==> src/rtl/clk_div_wiz_pkg.sv <==
// ============================================================================
// clk_div_wiz_pkg : shared state encoding and helpers for clk_div_wiz
// Revision: 1.0
// ============================================================================
`default_nettype none

package clk_div_wiz_pkg;

  typedef enum logic [1:0] {
    LOCKING  = 2'd0,
    LOCKED   = 2'd1,
    RECONFIG = 2'd2
  } state_e;

  function automatic int unsigned clamp_half(input int unsigned x);
    return (x == 0) ? 1 : x;
  endfunction

endpackage

`default_nettype wire

==> src/rtl/clk_div_wiz_chan.sv <==
// ============================================================================
// clk_div_wiz_chan : one output divider with a glitch-free stop
// Revision: 1.0
// ============================================================================
`default_nettype none

module clk_div_wiz_chan #(
  parameter int HALF_W = 8
) (
  input  logic              clk_in1,
  input  logic              resetn,
  input  logic              i_run,
  input  logic              i_stop_req,
  input  logic [HALF_W-1:0] i_half,
  output logic              o_clk,
  output logic              o_frozen
);

  logic [HALF_W-1:0] r_cnt;
  logic              r_clk;
  logic              w_active;
  logic              w_hit;

  // While stopping, a high phase is allowed to finish so no pulse is clipped.
  assign w_active = i_run | (i_stop_req & r_clk);
  assign w_hit    = (r_cnt == (i_half - HALF_W'(1)));

  always_ff @(posedge clk_in1 or negedge resetn) begin
    if (!resetn) begin
      r_cnt <= '0;
      r_clk <= 1'b0;
    end else if (w_active) begin
      if (w_hit) begin
        r_cnt <= '0;
        r_clk <= ~r_clk;
      end else begin
        r_cnt <= r_cnt + HALF_W'(1);
      end
    end else begin
      r_cnt <= '0;
      r_clk <= 1'b0;
    end
  end

  assign o_clk    = r_clk;
  assign o_frozen = ~r_clk;

endmodule

`default_nettype wire

==> src/rtl/clk_div_wiz.sv <==
// ============================================================================
// clk_div_wiz : behavioral multi-output clock generator with lock/reconfig
// Revision: 1.0
// ============================================================================
`default_nettype none

module clk_div_wiz #(
  parameter int NUM_CH      = 2,
  parameter int HALF_W      = 8,
  parameter int LOCK_CYCLES = 16,
  parameter logic [NUM_CH*HALF_W-1:0] DEFAULT_HALF = {NUM_CH{{{(HALF_W-1){1'b0}}, 1'b1}}},
  localparam int CH_W       = (NUM_CH > 1) ? $clog2(NUM_CH) : 1
) (
  input  logic              clk_in1,
  input  logic              resetn,
  input  logic              cfg_valid,
  output logic              cfg_ready,
  input  logic [CH_W-1:0]   cfg_chan,
  input  logic [HALF_W-1:0] cfg_half,
  output logic [NUM_CH-1:0] clk_out,
  output logic              locked
);

  import clk_div_wiz_pkg::*;

  localparam int LOCK_W = (LOCK_CYCLES > 1) ? $clog2(LOCK_CYCLES) : 1;

  state_e            r_state;
  logic [LOCK_W-1:0] r_lock_cnt;
  logic [HALF_W-1:0] r_half [NUM_CH];
  logic [CH_W-1:0]   r_pend_chan;
  logic [HALF_W-1:0] r_pend_half;
  logic              r_locked;

  logic              w_run;
  logic              w_stop;
  logic [NUM_CH-1:0] w_clk;
  logic [NUM_CH-1:0] w_frozen;

  assign w_run  = (r_state == LOCKED);
  assign w_stop = (r_state == RECONFIG);

  always_ff @(posedge clk_in1 or negedge resetn) begin
    if (!resetn) begin
      r_state     <= LOCKING;
      r_lock_cnt  <= '0;
      r_pend_chan <= '0;
      r_pend_half <= '0;
      r_locked    <= 1'b0;
      for (int i = 0; i < NUM_CH; i++) begin
        r_half[i] <= HALF_W'(clamp_half(32'(DEFAULT_HALF[i*HALF_W +: HALF_W])));
      end
    end else begin
      case (r_state)
        LOCKING: begin
          if (r_lock_cnt == LOCK_W'(LOCK_CYCLES - 1)) begin
            r_state  <= LOCKED;
            r_locked <= 1'b1;
          end else begin
            r_lock_cnt <= r_lock_cnt + LOCK_W'(1);
          end
        end
        LOCKED: begin
          if (cfg_valid && r_locked) begin
            r_pend_chan <= cfg_chan;
            r_pend_half <= cfg_half;
            r_state     <= RECONFIG;
            r_locked    <= 1'b0;
          end
        end
        RECONFIG: begin
          // An out-of-range channel matches nothing but still forces a relock.
          if (&w_frozen) begin
            for (int i = 0; i < NUM_CH; i++) begin
              if (r_pend_chan == CH_W'(i)) begin
                r_half[i] <= HALF_W'(clamp_half(32'(r_pend_half)));
              end
            end
            r_lock_cnt <= '0;
            r_state    <= LOCKING;
          end
        end
        default: begin
          r_state <= LOCKING;
        end
      endcase
    end
  end

  for (genvar g = 0; g < NUM_CH; g++) begin : g_chan
    clk_div_wiz_chan #(
      .HALF_W (HALF_W)
    ) u_chan (
      .clk_in1    (clk_in1),
      .resetn     (resetn),
      .i_run      (w_run),
      .i_stop_req (w_stop),
      .i_half     (r_half[g]),
      .o_clk      (w_clk[g]),
      .o_frozen   (w_frozen[g])
    );
  end

  assign clk_out   = w_clk;
  assign locked    = r_locked;
  assign cfg_ready = r_locked;

endmodule

`default_nettype wire

==> config.mk <==
export PLATFORM = asap7
export DESIGN_NAME = clk_div_wiz
export DESIGN_NICKNAME = d
export VERILOG_FILES = /design/src/rtl/clk_div_wiz_pkg.sv /design/src/rtl/clk_div_wiz_chan.sv /design/src/rtl/clk_div_wiz.sv
export SDC_FILE = /design/constraint.sdc
export NUM_CORES = 1
export LEC_CHECK = 0
export ABC_AREA = 1
export ABC_CLOCK_PERIOD_IN_PS = 227
export BUFFER_PORTS_ARGS = -buffer_cell BUFx2_ASAP7_75t_R
export CORE_UTILIZATION = 56
export CORNER = BC
export DETAILED_ROUTE_END_ITERATION = 6
export GPL_ROUTABILITY_DRIVEN = 0
export PLACE_DENSITY = 0.78
export SYNTH_ARGS = -nofsm -noshare
export SYNTH_HDL_FRONTEND = slang
export SYNTH_HIERARCHICAL = 1
export SYNTH_MINIMUM_KEEP_SIZE = 0
export SYNTH_SLANG_ARGS = --single-unit
==> constraint.sdc <==
# times in ps, capacitances in fF
create_clock -name clk_in1 -period 227 [get_ports clk_in1]
set_clock_uncertainty 20 [all_clocks]
set_input_delay 56.75 -clock clk_in1 [delete_from_list [all_inputs] [get_ports clk_in1]]
set_output_delay 56.75 -clock clk_in1 [all_outputs]
set_load 2 [all_outputs]
# After elaboration in Yosys (flattened, before gate mapping)
# Index checks and enable logic that the tools add are counted.
# Widths: inputs -> output; s select.
[word_totals] reg_bits=50 input_bits=12 out_inout_bits=4 word_cells=65
[classes] n_addsub=5 eq_ne=11 mux=19 bitwise=7 reduce_logical=12
[op_table] operator="$mux 8" n=5
[op_table] operator="$add 8x1->8 const B" n=2
[op_table] operator="$eq 8x8->1" n=2
[op_table] operator="$sub 8x1->8 const B" n=2
[op_table] operator="$ne 2x2->1 const B" n=6
[op_table] operator="$reduce_and 3->1" n=3
[op_table] operator="$logic_not 8->1" n=1
[op_table] operator="$mux 4" n=2
[op_table] operator="$pmux 4 s2" n=1
[op_table] operator="$reduce_and 4->1" n=2
[op_table] operator="$mux 1" n=6
[op_table] operator="$mux 2" n=3
[op_table] operator="$pmux 2 s3" n=1
[op_table] operator="$add 4x1->4 const B" n=1
[op_table] operator="$eq 4x4->1 const B" n=1
[op_table] operator="$reduce_and 2->1" n=2
[op_table] operator="$reduce_bool 2->1" n=2
[op_table] operator="$not 1->1" n=3
[op_table] operator="$and 1x1->1" n=2
[op_table] operator="$eq 2x1->1 const B" n=1
[op_table] operator="$eq 2x2->1 const B" n=1
[op_table] operator="$logic_not 2->1" n=1
[op_table] operator="$or 1x1->1" n=2
[op_table] operator="$pmux 1 s2" n=1
[op_table] operator="$logic_and 1x1->1" n=1

# Longest topological paths before layout
# Gate-level depths: netlist of the first run.
[logic_depth] word_depth=4 depth_mapped=11 mapped_depth_nobuf=11

# Cells and area by module
# The synthesis of the first run kept the hierarchy.
[by_module_without_submodules] mod="clk_div_wiz" n_inst=1 cells_per_inst=171 area_each_um2=24.363 seq_area_each_um2=12.131
[by_module_without_submodules] mod="clk_div_wiz_chan" n_inst=2 cells_per_inst=91 area_each_um2=11.926 seq_area_each_um2=3.412

# Worst setup path before layout of the first run
# Ideal clock, no wire load.
[synth_timing] kind="register to register" start="reg r_half[10] (netlist bit)" end="reg g_chan[0].u_chan.r_cnt[0]" setup_time_ps=15.1 t_arrival_ps=191.5 required_time_ps=191.9 path_slack_ps=0.4 stages_incl_launch_ff=10 n_path_buf=0 period_less_slack_ps=226.6 path_cell_list="DFFASRHQNx1 INVx1 NOR2x1 NAND3x1 NAND2x1 OAI21x1 NOR2x1 NAND3x2 NAND2x2 NOR2x1"
[synth_between] elab_chain_cells=4
[synth_rtl] element="start: declaration" line="clk_div_wiz.sv:30" text="logic [HALF_W-1:0] r_half [NUM_CH];"
[synth_rtl] element="start signal: indexed assignment" line="clk_div_wiz.sv:51" text="r_half[i] <= HALF_W'(clamp_half(32'(DEFAULT_HALF[i*HALF_W +: HALF_W])));"
[synth_rtl] element="start signal: indexed assignment" line="clk_div_wiz.sv:76" text="r_half[i] <= HALF_W'(clamp_half(32'(r_pend_half)));"
[synth_rtl] element="$sub 8x1->8" line="clk_div_wiz_chan.sv:26" text="assign w_hit = (r_cnt == (i_half - HALF_W'(1)));"
[synth_rtl] element="$eq 8x8->1" line="clk_div_wiz_chan.sv:26"
[synth_rtl] element="$mux 8" line="clk_div_wiz_chan.sv:33" text="if (w_hit) begin"
[synth_rtl] element="$mux 8" line="clk_div_wiz_chan.sv:32" text="end else if (w_active) begin"
[synth_rtl] element="end signal: assignment" line="clk_div_wiz_chan.sv:37" text="r_cnt <= r_cnt + HALF_W'(1);"
[synth_rtl] element="end: declaration" line="clk_div_wiz_chan.sv:19" text="logic [HALF_W-1:0] r_cnt;"
# No other way between the ends.
# A chain may end at the register's enable or synchronous reset.

# Worst setup path in the final report of the first run
[layout_timing] start="reg r_half[1] (netlist bit)" end="reg g_chan[1].u_chan.r_cnt[7]"
[layout_between] elab_chain_cells=4
[layout_rtl] element="$sub 8x1->8" line="clk_div_wiz_chan.sv:26"
[layout_rtl] element="$eq 8x8->1" line="clk_div_wiz_chan.sv:26"
[layout_rtl] element="$mux 8" line="clk_div_wiz_chan.sv:33"
[layout_rtl] element="$mux 8" line="clk_div_wiz_chan.sv:32"
[layout_rtl] element="end signal: assignment" line="clk_div_wiz_chan.sv:37"
[layout_rtl] element="end: declaration" line="clk_div_wiz_chan.sv:19"
# No other way between the ends.

==> run_results.csv, run 1 <==
group,metric,value,unit
clock_tree,clkTransAtPathRegs,37,ps
synth,synth.top_cells.by_count,"61 x INVx1, 56 x NAND2x1, 50 x DFFASRHQNx1",
timing,final_max_slew_viol_count,0,
layout,fin_cells,517,
synth,syn_inst,353,
detailed_routing,m4_length,55,um
timing,hold_violations,0,
global_route,grtUsagem3,15.92,%
timing,slew-limit-headroom,78.21,%
place,pre_cts_ws,-4.720,ps
detailed_routing,drcViolationCount,0,
power,irDropWorstVdd,0.008667,V
global_route,use_m2,16.92,%
power,p_leak,28.85,nW
detailed_routing,routedWlPerCell,1.371,um
floorplan,start_util,56.88,%
floorplan,dieArea,127.2,um2
clock_tree,clock_tree.buffer_depth,2,
synth,yosys_register_bits,50,
worst_hold_path,min_to,"r_pend_half[3]$_DFFE_PN0P_",
clock_tree,htreeDepth,2,
layout,ff_latch_area,18.95,um2
detailed_routing,route.m3.wl,377,um
synth,ys_top_cells_by_area,"DFFASRHQNx1 39%, OAI21x1 10%, NAND2x1 10%, NOR2x1 8.5%, INVx1 5.5%",
floorplan,die_h,11.28,um
timing,hold-worst-slack,3.534,ps
detailed_routing,drt_wl_total,709,um
power,powerDensity,31200,nW/um2
synth,yosys.area.top_type_share,39.31,%
layout,syn_to_final_growth,16.57,%
global_route,grt_use_m4,1.905,%
clock_tree,cts_tree,"done",
detailed_routing,via_per_inst,5.749,
synth,synth_ff_type,"DFFASRHQNx1",
critical_path,reg2reg_from,"r_half[1]$_DFFE_PN0P_",
critical_path,reg2regPathDepth,11,
detailed_routing,detail_route.iter0.violations,24,
clock_tree,clk_latency,44,ps
synth,synth_top_cell_by_area,"DFFASRHQNx1",
critical_path,crit_type,"reg -> reg",
worst_hold_path,hold_class,"in -> reg",
place,portBuffers,15,
global_route,grt_pass1_vias,2850,
clock_tree,cts_inserted_buffers,5,
global_route,grt_overflow,0,
timing,fmax,4.319,GHz
timing,fin_crit_sh,102.0,%
place,dp_hpwl,595.9,um
job,drv_cap,0,
global_route,grt_usage,7.456,%
run_status,status,"complete, but fails checks",
detailed_routing,wl_m2,265,um
detailed_routing,drtAntennaViolNets,0,
floorplan,row_count,34,
layout,diodes,0,
global_route,grt_max_degree,21,
layout,drive_above_1_share,24.05,%
detailed_routing,drt_pass1_iterations,3,
global_route,grt_pass1_wl,1.230,mm
critical_path,crit_fanout,8,
timing,setup_tns,-43.28,ps
synth,syn_avg_cell_area,0.1366,um2
synth,yosys.cell_types.count,26,
clock_tree,cts_sinks,50,
synth,synth.most_common_cell,"INVx1",
timing,worst_pin_slew,69.72,ps
floorplan,core-area,84.77,um2
floorplan,die_w,11.28,um
timing,rsz0062_at_grt,"yes",
timing,period_minus_slack,231.5,ps
timing,setup_slack,-4.541,ps
detailed_routing,vias,2972,
synth,async_reset_ff_share,100.0,%
synth,ys_seq_area_share,39.31,%
synth,synth_warnings,34,
critical_path,cp-end-kind,"register",
floorplan,io_pins,16,
worst_hold_path,min_from,"cfg_half[3]",
global_route,busiest_layer,"M2",
layout,nets,460,
clock_tree,root_buffer,"BUFx2",
worst_hold_path,hold_depth,3,
critical_path,cp-start-kind,"register",
critical_path,arrival,244,ps
layout,nFillCells,464,
critical_path,rr_endpoint,"g_chan[1].u_chan/r_cnt[7]$_DFF_PN0_",
critical_path,reg2reg_slack,-5,ps
place,dp.cells,504,
layout,multi_input_area,25.27,um2
critical_path,required,240,ps
synth,syn_area,48.22,um2
run_status,violations,"setup timing",
timing,setup_viol,16,
[worst max path at each step]
stage | slack (ps) | end | from | depth (start not counted)
floorplan | 0.4 | g_chan[0].u_chan/r_cnt[0]$_DFF_PN0_ | r_half[10]$_DFFE_PN0P_ | 9
global placement | -1 | g_chan[0].u_chan/r_cnt[3]$_DFF_PN0_ | r_half[9]$_DFFE_PN0P_ | 11
detailed placement | -5 | g_chan[0].u_chan/r_cnt[3]$_DFF_PN0_ | r_half[9]$_DFFE_PN0P_ | 11
CTS | -4 | g_chan[0].u_chan/r_cnt[5]$_DFF_PN0_ | r_half[9]$_DFFE_PN0P_ | 11
global route | -11 | g_chan[0].u_chan/r_cnt[2]$_DFF_PN0_ | r_half[10]$_DFFE_PN0P_ | 9
finish | -5 | g_chan[1].u_chan/r_cnt[7]$_DFF_PN0_ | r_half[1]$_DFFE_PN0P_ | 11
[state kept, by name, summed over array words and instances, names as in the netlist]
register and cells:
r_pend_chan 1, r_pend_half 8, r_half 16, r_state 2
r_lock_cnt 4, g_chan.u_chan/o_clk 2, cfg_ready 1, g_chan.u_chan/r_cnt 16
[critical path, stage by stage, from the launching register on]
cell and delay [ps]:
DFFASRHQNx1 51, INVx2 13, BUFx6f 15, XOR2x2 24, NOR2x1 8, NOR2x1 10, NOR2x1 9, NAND2x1 10
NOR2x1 14, NAND3x2 16, NAND2x2 18, NOR2x1 11
[metrics by stage]
step           power, mW  area (um2)  utilization, %
2_1_floorplan      1.401       50.27               -
3_3_place_gp       1.560       55.00           64.88
3_5_place_dp       1.578       55.00           64.88
4_1_cts            1.747       55.94           66.00
5_1_grt            1.820       56.21           66.31
6_report           1.754       56.21           66.31
[cells in the final DEF, fill, tap and decap left out, types with 10 or more instances in the layout]
cell         instances
AND2x2              10
BUFx2               21
TIEHIx1             50
DFFASRHQNx1         50
NAND2x1             56
AOI21x1             13
INVx1               57
XOR2x2              12
OAI21x1             43
BUFx3               29
NOR2x1              47
XNOR2x2             10
[repair_timing]
action | 4_1_cts | 5_1_grt
resized for setup | 4 | 0
setup buffers | 1 | 3
setup endpoints to repair | 18 | 18
pin swaps | 7 | 7
hold buffers | 1 | 0
hold endpoints to repair | 14 | 0
[logic make-up (layout without fill, tap and decap cells)]
group                  count (synthesis)  in the layout  synth area share [%]
AO/OA/AOI/OAI                         61             61                 14.70
other                                  3             50                0.2721
buffers and inverters                 70            119                 8.013
flip-flops                            50             50                 39.31
AND/OR/NAND/NOR                      147            147                 30.39
XOR/XNOR                              22             22                 7.318
[layer usage]
layer	share of wire, %	up-vias
M1	-	1213
M5	1.4	0
M6	0	0
M2	37	1634
M4	7.8	14
M3	53	111
M7	0	-
[area by class of cell]
type	instances	share of cell area (%)
Multi-Input combinational cell	230	44.95
Clock buffer	6	0.9598
Clock inverter	2	0.3372
Timing Repair Buffer	49	7.626
Tap cell	68	3.528
Inverter	62	4.981
Tie cell	50	3.891
Sequential cell	50	33.72
[power breakdown]
part	switching, mW	internal (mW)	leakage (nW)	total, mW
Clock	0.113	0.0574	0.516	0.170
Combinational	0.601	0.455	22.9	1.06
Sequential	0.108	0.420	5.40	0.528
Total	0.821	0.932	28.8	1.75
No activity file was read; power rests on OpenSTA's default activity.
==> run 2, diff against run 1 <==
- ABC_AREA: 1 -> 0
- PLACE_DENSITY: 0.78 -> 0.79
==> run 2 against run 1 <==
The run still ends with setup timing unresolved. First-iteration DRC count grew to 6.6 times the previous value. Worst hold slack improved by 3.7 ps. Synthesized cell count decreased by 12%. Non-clock buffer count increased by 11. Global-route usage increased by 0.12 points. Cell count fell by 8.9%. Sequential power grew 5.9%. Combinational power shrank 14%. Via count rose by 3.7%. Worst setup slack better by 0.12 ps. Synthesized area fell by 7.0%. Critical endpoint is now g_chan[0].u_chan/o_clk$_DFFE_PN0P_. Largest cell class unchanged.
==> run_results.csv, run 2 <==
group,metric,value,unit
run_status,status,"complete, but fails checks",
run_status,violations,"setup timing",
clock_tree,clock_tree.buffer_depth,2,
critical_path,cp_cell_sequence,"INVx2 -> BUFx3 -> OR2x4 -> NAND2x1 -> AND3x1 -> OR5x1 -> BUFx3 -> OAI21x1 -> AND3x1",
floorplan,die_w,10.95,um
synth,yosys.area.top_type_share,42.28,%
clock_tree,root_buffer,"BUFx2",
layout,fin_cells,471,
synth,synth_comb_area_leader,"simple AND/OR/NAND/NOR gates",
critical_path,crit_fanout,4,
place,detailed_place.area,51.12,um2
floorplan,io_pins,16,
floorplan,die_h,10.95,um
critical_path,crit_type,"reg -> reg",
global_route,grt_usage,7.576,%
timing,slew-limit-headroom,78.00,%
global_route,grt_pass1_vias,2782,
power,powerDensity,30730,nW/um2
critical_path,required,237,ps
timing,worst_pin_slew,70.39,ps
floorplan,core-area,76.98,um2
critical_path,cp-end-kind,"register",
detailed_routing,drt_pass1_iterations,2,
clock_tree,htreeDepth,2,
synth,synth.top_cells.by_count,"50 x DFFASRHQNx1, 38 x INVx1, 20 x AOI21x1",
synth,yosys.cell_types.count,40,
clock_tree,cts_tree,"done",
layout,mostFrequentLayoutCells,"50 x DFFASRHQNx1, 50 x TIEHIx1, 41 x BUFx3, 30 x INVx1, 21 x BUFx2",
synth,async_reset_ff_share,100.0,%
synth,syn_avg_cell_area,0.1451,um2
timing,setup_tns,-28.36,ps
place,dp.cells,452,
critical_path,max_stage_delay,52,ps
timing,final_max_slew_viol_count,0,
critical_path,cp-start-kind,"register",
detailed_routing,vias,3083,
timing,setup_slack,-4.424,ps
clock_tree,cts_sinks,50,
synth,yosys.area_share.simple,26.83,%
layout,fin_area,52.98,um2
synth,synth_adder_area_share,0,%
timing,period_minus_slack,231.4,ps
detailed_routing,drt_wl_total,727,um
place,portBuffers,15,
global_route,grt_pass1_wl,1.241,mm
clock_tree,cts_inserted_buffers,5,
timing,fmax,4.321,GHz
detailed_routing,via_per_inst,6.546,
global_route,grt_max_degree,23,
synth,synthXorXnorAreaFrac,5.008,%
floorplan,start_util,58.24,%
floorplan,row_count,32,
clock_tree,clkTransAtPathRegs,39,ps
place,dp_hpwl,557.8,um
synth,synth_ff_type,"DFFASRHQNx1",
timing,rsz0062_at_grt,"yes",
synth,ys_top_cells_by_area,"DFFASRHQNx1 42%, AOI21x1 5.2%, AND5x1 4.2%, INVx1 3.7%, AND3x1 3.3%",
detailed_routing,drcViolationCount,0,
critical_path,cp_slowest_cell,"DFFASRHQNx1",
synth,synth.most_common_cell,"DFFASRHQNx1",
clock_tree,clk_latency,45,ps
layout,top_regs,"g_chan.u_chan/r_cnt x16, r_half x16, r_pend_half x8",
layout,drive_above_1_share,36.36,%
synth,syn_area,44.83,um2
critical_path,arrival,241,ps
critical_path,crit_buf_inv,3,
power,p_leak,27.22,nW
critical_path,crit_family,"simple AND/OR/NAND/NOR gates",
worst_hold_path,hold_class,"in -> async",
power,irDropWorstVdd,0.007299,V
synth,yosys_register_bits,50,
synth,synth_top_cell_by_area,"DFFASRHQNx1",
timing,hold_violations,0,
synth,synth_warnings,34,
timing,setup_viol,12,
detailed_routing,detail_route.iter0.violations,158,
place,pre_cts_ws,1.133,ps
floorplan,dieArea,119.8,um2
detailed_routing,routedWlPerCell,1.544,um
power,power,1.628,mW
synth,synth_compound_area_share,17.07,%
global_route,grt_overflow,0,
synth,ys_seq_area_share,42.28,%
detailed_routing,drtAntennaViolNets,0,
timing,fin_crit_sh,101.9,%
layout,syn_to_final_growth,18.18,%
layout,diodes,0,
synth,syn_inst,309,
layout,nets,418,
job,drv_cap,0,
-- run 2: cell types whose count changed after synthesis, moves of 6 or more --
cell     change
NAND2x1     -39
NOR2x1      -39
OAI21x1     -37
INVx1       -23
AND5x1      +16
OR3x1       +11
AND3x1      +10
AND3x2      +10
AO21x1      +10
AOI21x1      +7
NOR2x2       -7
OA21x2       +7
AND4x2       +6
-- run 2: final timing paths --
path / start / endpoint / slack, ps / depth (start not counted)
worst max-delay path: r_half[8]$_DFFE_PN1P_ / g_chan[0].u_chan/o_clk$_DFFE_PN0P_ / -4 / 9
worst min-delay path: resetn / r_half[4]$_DFFE_PN0P_ / 7 / 2
worst max register to register: r_half[8]$_DFFE_PN1P_ / g_chan[0].u_chan/o_clk$_DFFE_PN0P_ / -4 / 9
worst min register to register: r_lock_cnt[3]$_DFFE_PN0P_ / r_lock_cnt[3]$_DFFE_PN0P_ / 20 / 1
max in group asynchronous: resetn / r_state[0]$_DFFE_PN0P_ / 124 / 3
min in group clk_in1: cfg_half[1] / r_pend_half[1]$_DFFE_PN0P_ / 7 / 3
-- run 2: cell type report --
| type | instances | area, um2 |
|---|---|---|
| tap | 64 | 1.866 |
| clock buffer | 5 | 0.3645 |
| timing repair buffer | 60 | 5.190 |
| sequential | 50 | 18.95 |
| fill | 435 | 24.00 |
| clock inverter | 3 | 0.4957 |
| tie | 50 | 2.187 |
| inverter | 41 | 1.997 |
| multi-input combinational | 198 | 21.93 |
-- run 2: cells by family (layout without fill, tap and decap cells) --
| family | Yosys count | after routing |
|---|---|---|
| other | 3 | 50 |
| xor gates and xnor gates | 14 | 14 |
| AOI/OAI and AO/OA | 64 | 64 |
| and+or+nand+nor | 120 | 120 |
| DFF | 50 | 50 |
| buffers and inverters | 58 | 109 |
-- run 2: metal layers --
metal  GRT usage, %  vias to the layer above  routed length, um
M7                0                        -                  0
M6                0                        0                  0
M5            1.346                        0                  6
M4            1.961                        8                 60
M3            16.00                      142                387
M2            17.44                     1714                273
M1                -                     1219                  -
-- run 2: stage by stage --
step                      hold WS [ps]  util (%)
final                            7.227     68.83
after CTS                        5.965     68.26
after detailed placement         19.00     66.40
after floorplan                  10.96         -
after global placement           18.23     66.40
after global routing             5.668     68.83
-- run 2: what timing repair did --
action,CTS,global route
hold buffers,1,0
setup buffers,5,5
hold endpoints to repair,16,0
pin swaps,14,8
gates resized for setup,4,0
setup endpoints to repair,12,18
-- run 2: report_power, final --
group          switching (mW)  leakage [nW]  internal, mW
Sequential              0.117          5.51         0.442
Combinational           0.425          21.3         0.482
Clock                   0.120         0.442        0.0418
==> run 3, diff against run 2 <==
- CORE_ASPECT_RATIO: default -> 1.5
==> run 3 against run 2 <==
The flow still finishes with violations (setup timing). Clock power is 19% higher. Non-clock buffer count decreased by 3. Largest cell class unchanged. Cell count rose by 2.8%. Critical path depth is 2 lower. Critical path type unchanged. Clock-buffer cell count stayed put. Core utilization shrank 0.32 points. Sequential share of layout area decreased by 0.37 points. Flip-flop and latch count unchanged. Global-route usage is 0.23 points higher.
==> run_results.csv, run 3 (synthesis gave the netlist of run 2 again) <==
group,metric,value,unit
run_status,status,"complete, but fails checks",
run_status,violations,"setup timing",
global_route,grt_pass1_vias,2958,
detailed_routing,wl_m2,230,um
detailed_routing,detail_route.iter0.violations,42,
floorplan,io_pins,16,
timing,final_max_slew_viol_count,0,
detailed_routing,routedWlPerCell,1.502,um
power,irDropWorstVdd,0.008599,V
clock_tree,hold_buffers,0,
timing,hold_violations,0,
power,power_frac_comb,54.3,%
floorplan,row_count,40,
layout,drive_above_1_share,35.15,%
power,power,1.653,mW
place,dp_hpwl,582.3,um
clock_tree,cts_tree,"done",
global_route,grt_pass1_wl,1.224,mm
clock_tree,htreeDepth,2,
power,powerDensity,30880,nW/um2
floorplan,die_w,9.305,um
timing,hold-worst-slack,0.3820,ps
clock_tree,clkTransAtPathRegs,23,ps
timing,slew-limit-headroom,71.61,%
critical_path,cp-end-kind,"register",
detailed_routing,route.m3.wl,439,um
layout,final_util,68.51,%
timing,setup_slack,-2.562,ps
layout,top_regs,"g_chan.u_chan/r_cnt x16, r_half x16, r_pend_half x8",
global_route,grt_usage,7.802,%
critical_path,crit_fanout,8,
clock_tree,root_buffer,"BUFx4",
clock_tree,cts_sinks,50,
critical_path,cp_slowest_cell,"DFFASRHQNx1",
layout,mostFrequentLayoutCells,"50 x DFFASRHQNx1, 50 x TIEHIx1, 36 x BUFx3, 33 x INVx1, 20 x AOI21x1",
power,intPower,0.9891,mW
floorplan,start_util,57.37,%
timing,fin_crit_sh,101.1,%
critical_path,required,240,ps
place,portBuffers,15,
critical_path,cp-start-kind,"register",
layout,fin_cells,484,
place,dp.cells,469,
critical_path,crit_type,"reg -> reg",
detailed_routing,drtAntennaViolNets,0,
global_route,grt_max_degree,28,
timing,rsz0062_at_grt,"yes",
worst_hold_path,hold_class,"in -> async",
clock_tree,cts_inserted_buffers,5,
clock_tree,clk_latency,46,ps
floorplan,die_h,12.96,um
power,netSwitchingFraction,40.17,%
timing,worst_pin_slew,90.84,ps
detailed_routing,drt_pass1_iterations,4,
timing,setup_viol,10,
critical_path,reg2reg_slack,-3,ps
global_route,grt_overflow,0,
detailed_routing,drt_wl_total,727,um
detailed_routing,via_per_inst,6.283,
clock_tree,clock_tree.buffer_depth,2,
detailed_routing,drcViolationCount,0,
critical_path,rr_endpoint,"g_chan[1].u_chan/r_cnt[4]$_DFF_PN0_",
power,p_sw,0.6642,mW
power,p_leak,27.52,nW
power,seqPwrFrac,34.0,%
timing,period_minus_slack,229.6,ps
layout,diodes,0,
detailed_routing,vias,3041,
job,drv_cap,0,
floorplan,dieArea,120.6,um2
critical_path,max_stage_delay,48,ps
critical_path,arrival,242,ps
floorplan,core-area,78.15,um2
layout,nets,415,
layout,fin_area,53.54,um2
detailed_routing,m4_length,42,um
critical_path,reg2regPathDepth,7,
power,p_clk_share,11.6,%
timing,fmax,4.356,GHz
critical_path,cp_cell_sequence,"INVx2 -> OR5x1 -> NOR2x1 -> OA21x2 -> OR5x1 -> OA21x2 -> AND3x2",
critical_path,reg2reg_from,"r_half[1]$_DFFE_PN0P_",
place,detailed_place.area,51.85,um2
layout,syn_to_final_growth,19.41,%
## run 3: cell count changes in the layout (fill, tap and decap cells not counted), sizes merged
cell  previous run  this run
BUF             65        62
## run 3: how the worst max path moves through the flow
stage                      startpoint                             endpoint  slack, ps  cells after the start
3_5_place_dp    r_half[4]$_DFFE_PN0P_  g_chan[1].u_chan/r_cnt[2]$_DFF_PN0_       -0.2                      7
4_1_cts         r_half[0]$_DFFE_PN1P_  g_chan[1].u_chan/r_cnt[4]$_DFF_PN0_       -0.7                      7
6_report        r_half[1]$_DFFE_PN0P_  g_chan[1].u_chan/r_cnt[4]$_DFF_PN0_         -3                      7
2_1_floorplan  r_half[10]$_DFFE_PN0P_  g_chan[0].u_chan/r_cnt[2]$_DFF_PN0_        0.2                      7
3_3_place_gp    r_half[1]$_DFFE_PN0P_   g_chan[1].u_chan/o_clk$_DFFE_PN0P_          3                      8
5_1_grt         r_half[1]$_DFFE_PN0P_  g_chan[1].u_chan/r_cnt[4]$_DFF_PN0_         -9                      7
## run 3: timing repair
item / 4_1_cts / 5_1_grt
setup buffers: 3 / 4
gates resized for setup: 0 / 1
pin swaps: 15 / 10
setup endpoints to repair: 13 / 16
cloned: 0 / 0
## run 3: final cells by class
type                            instances  area, um2
Timing Repair Buffer                   57      5.118
Tap cell                               80      2.333
Clock buffer                            5     0.5103
Clock inverter                          3     0.5540
Inverter                               41      1.954
Multi-Input combinational cell        198      21.93
Fill cell                             425      24.61
Tie cell                               50      2.187
Sequential cell                        50      18.95
## run 3: power by group through the flow
stage | combinational, mW | clock (mW) | sequential, mW
detailed placement | 0.866 | 0 | 0.571
floorplan | 0.720 | 0 | 0.545
finish | 0.898 | 0.193 | 0.563
global placement | 0.853 | 0 | 0.568
CTS | 0.883 | 0.194 | 0.561
global route | 0.935 | 0.203 | 0.570
## run 3: layer usage
metal | vias up | share of wire, % | global-route usage, %
M2 | 1690 | 32 | 13.37
M1 | 1213 | - | -
M3 | 118 | 60 | 20.04
M7 | - | 0 | 0
M6 | 0 | 0 | 0
M4 | 20 | 5.8 | 1.887
M5 | 0 | 1.9 | 2.001
## run 3: through the flow
step,TNS (ps),setup slack [ps]
after floorplan,0,0.1612
after CTS,-1.865,-0.6677
after detailed placement,-0.1846,-0.1846
after global placement,0,3.176
after global routing,-77.85,-8.807
final,-12.78,-2.562
## run 3: critical path, delay by kind of cell, from the launching register on
| family | cells | cell delay (ps) |
|---|---|---|
| buffers and inverters | 1 | 12 |
| AO/OA/AOI/OAI | 2 | 44 |
| flip-flops | 1 | 48 |
| AND/OR/NAND/NOR | 4 | 93 |
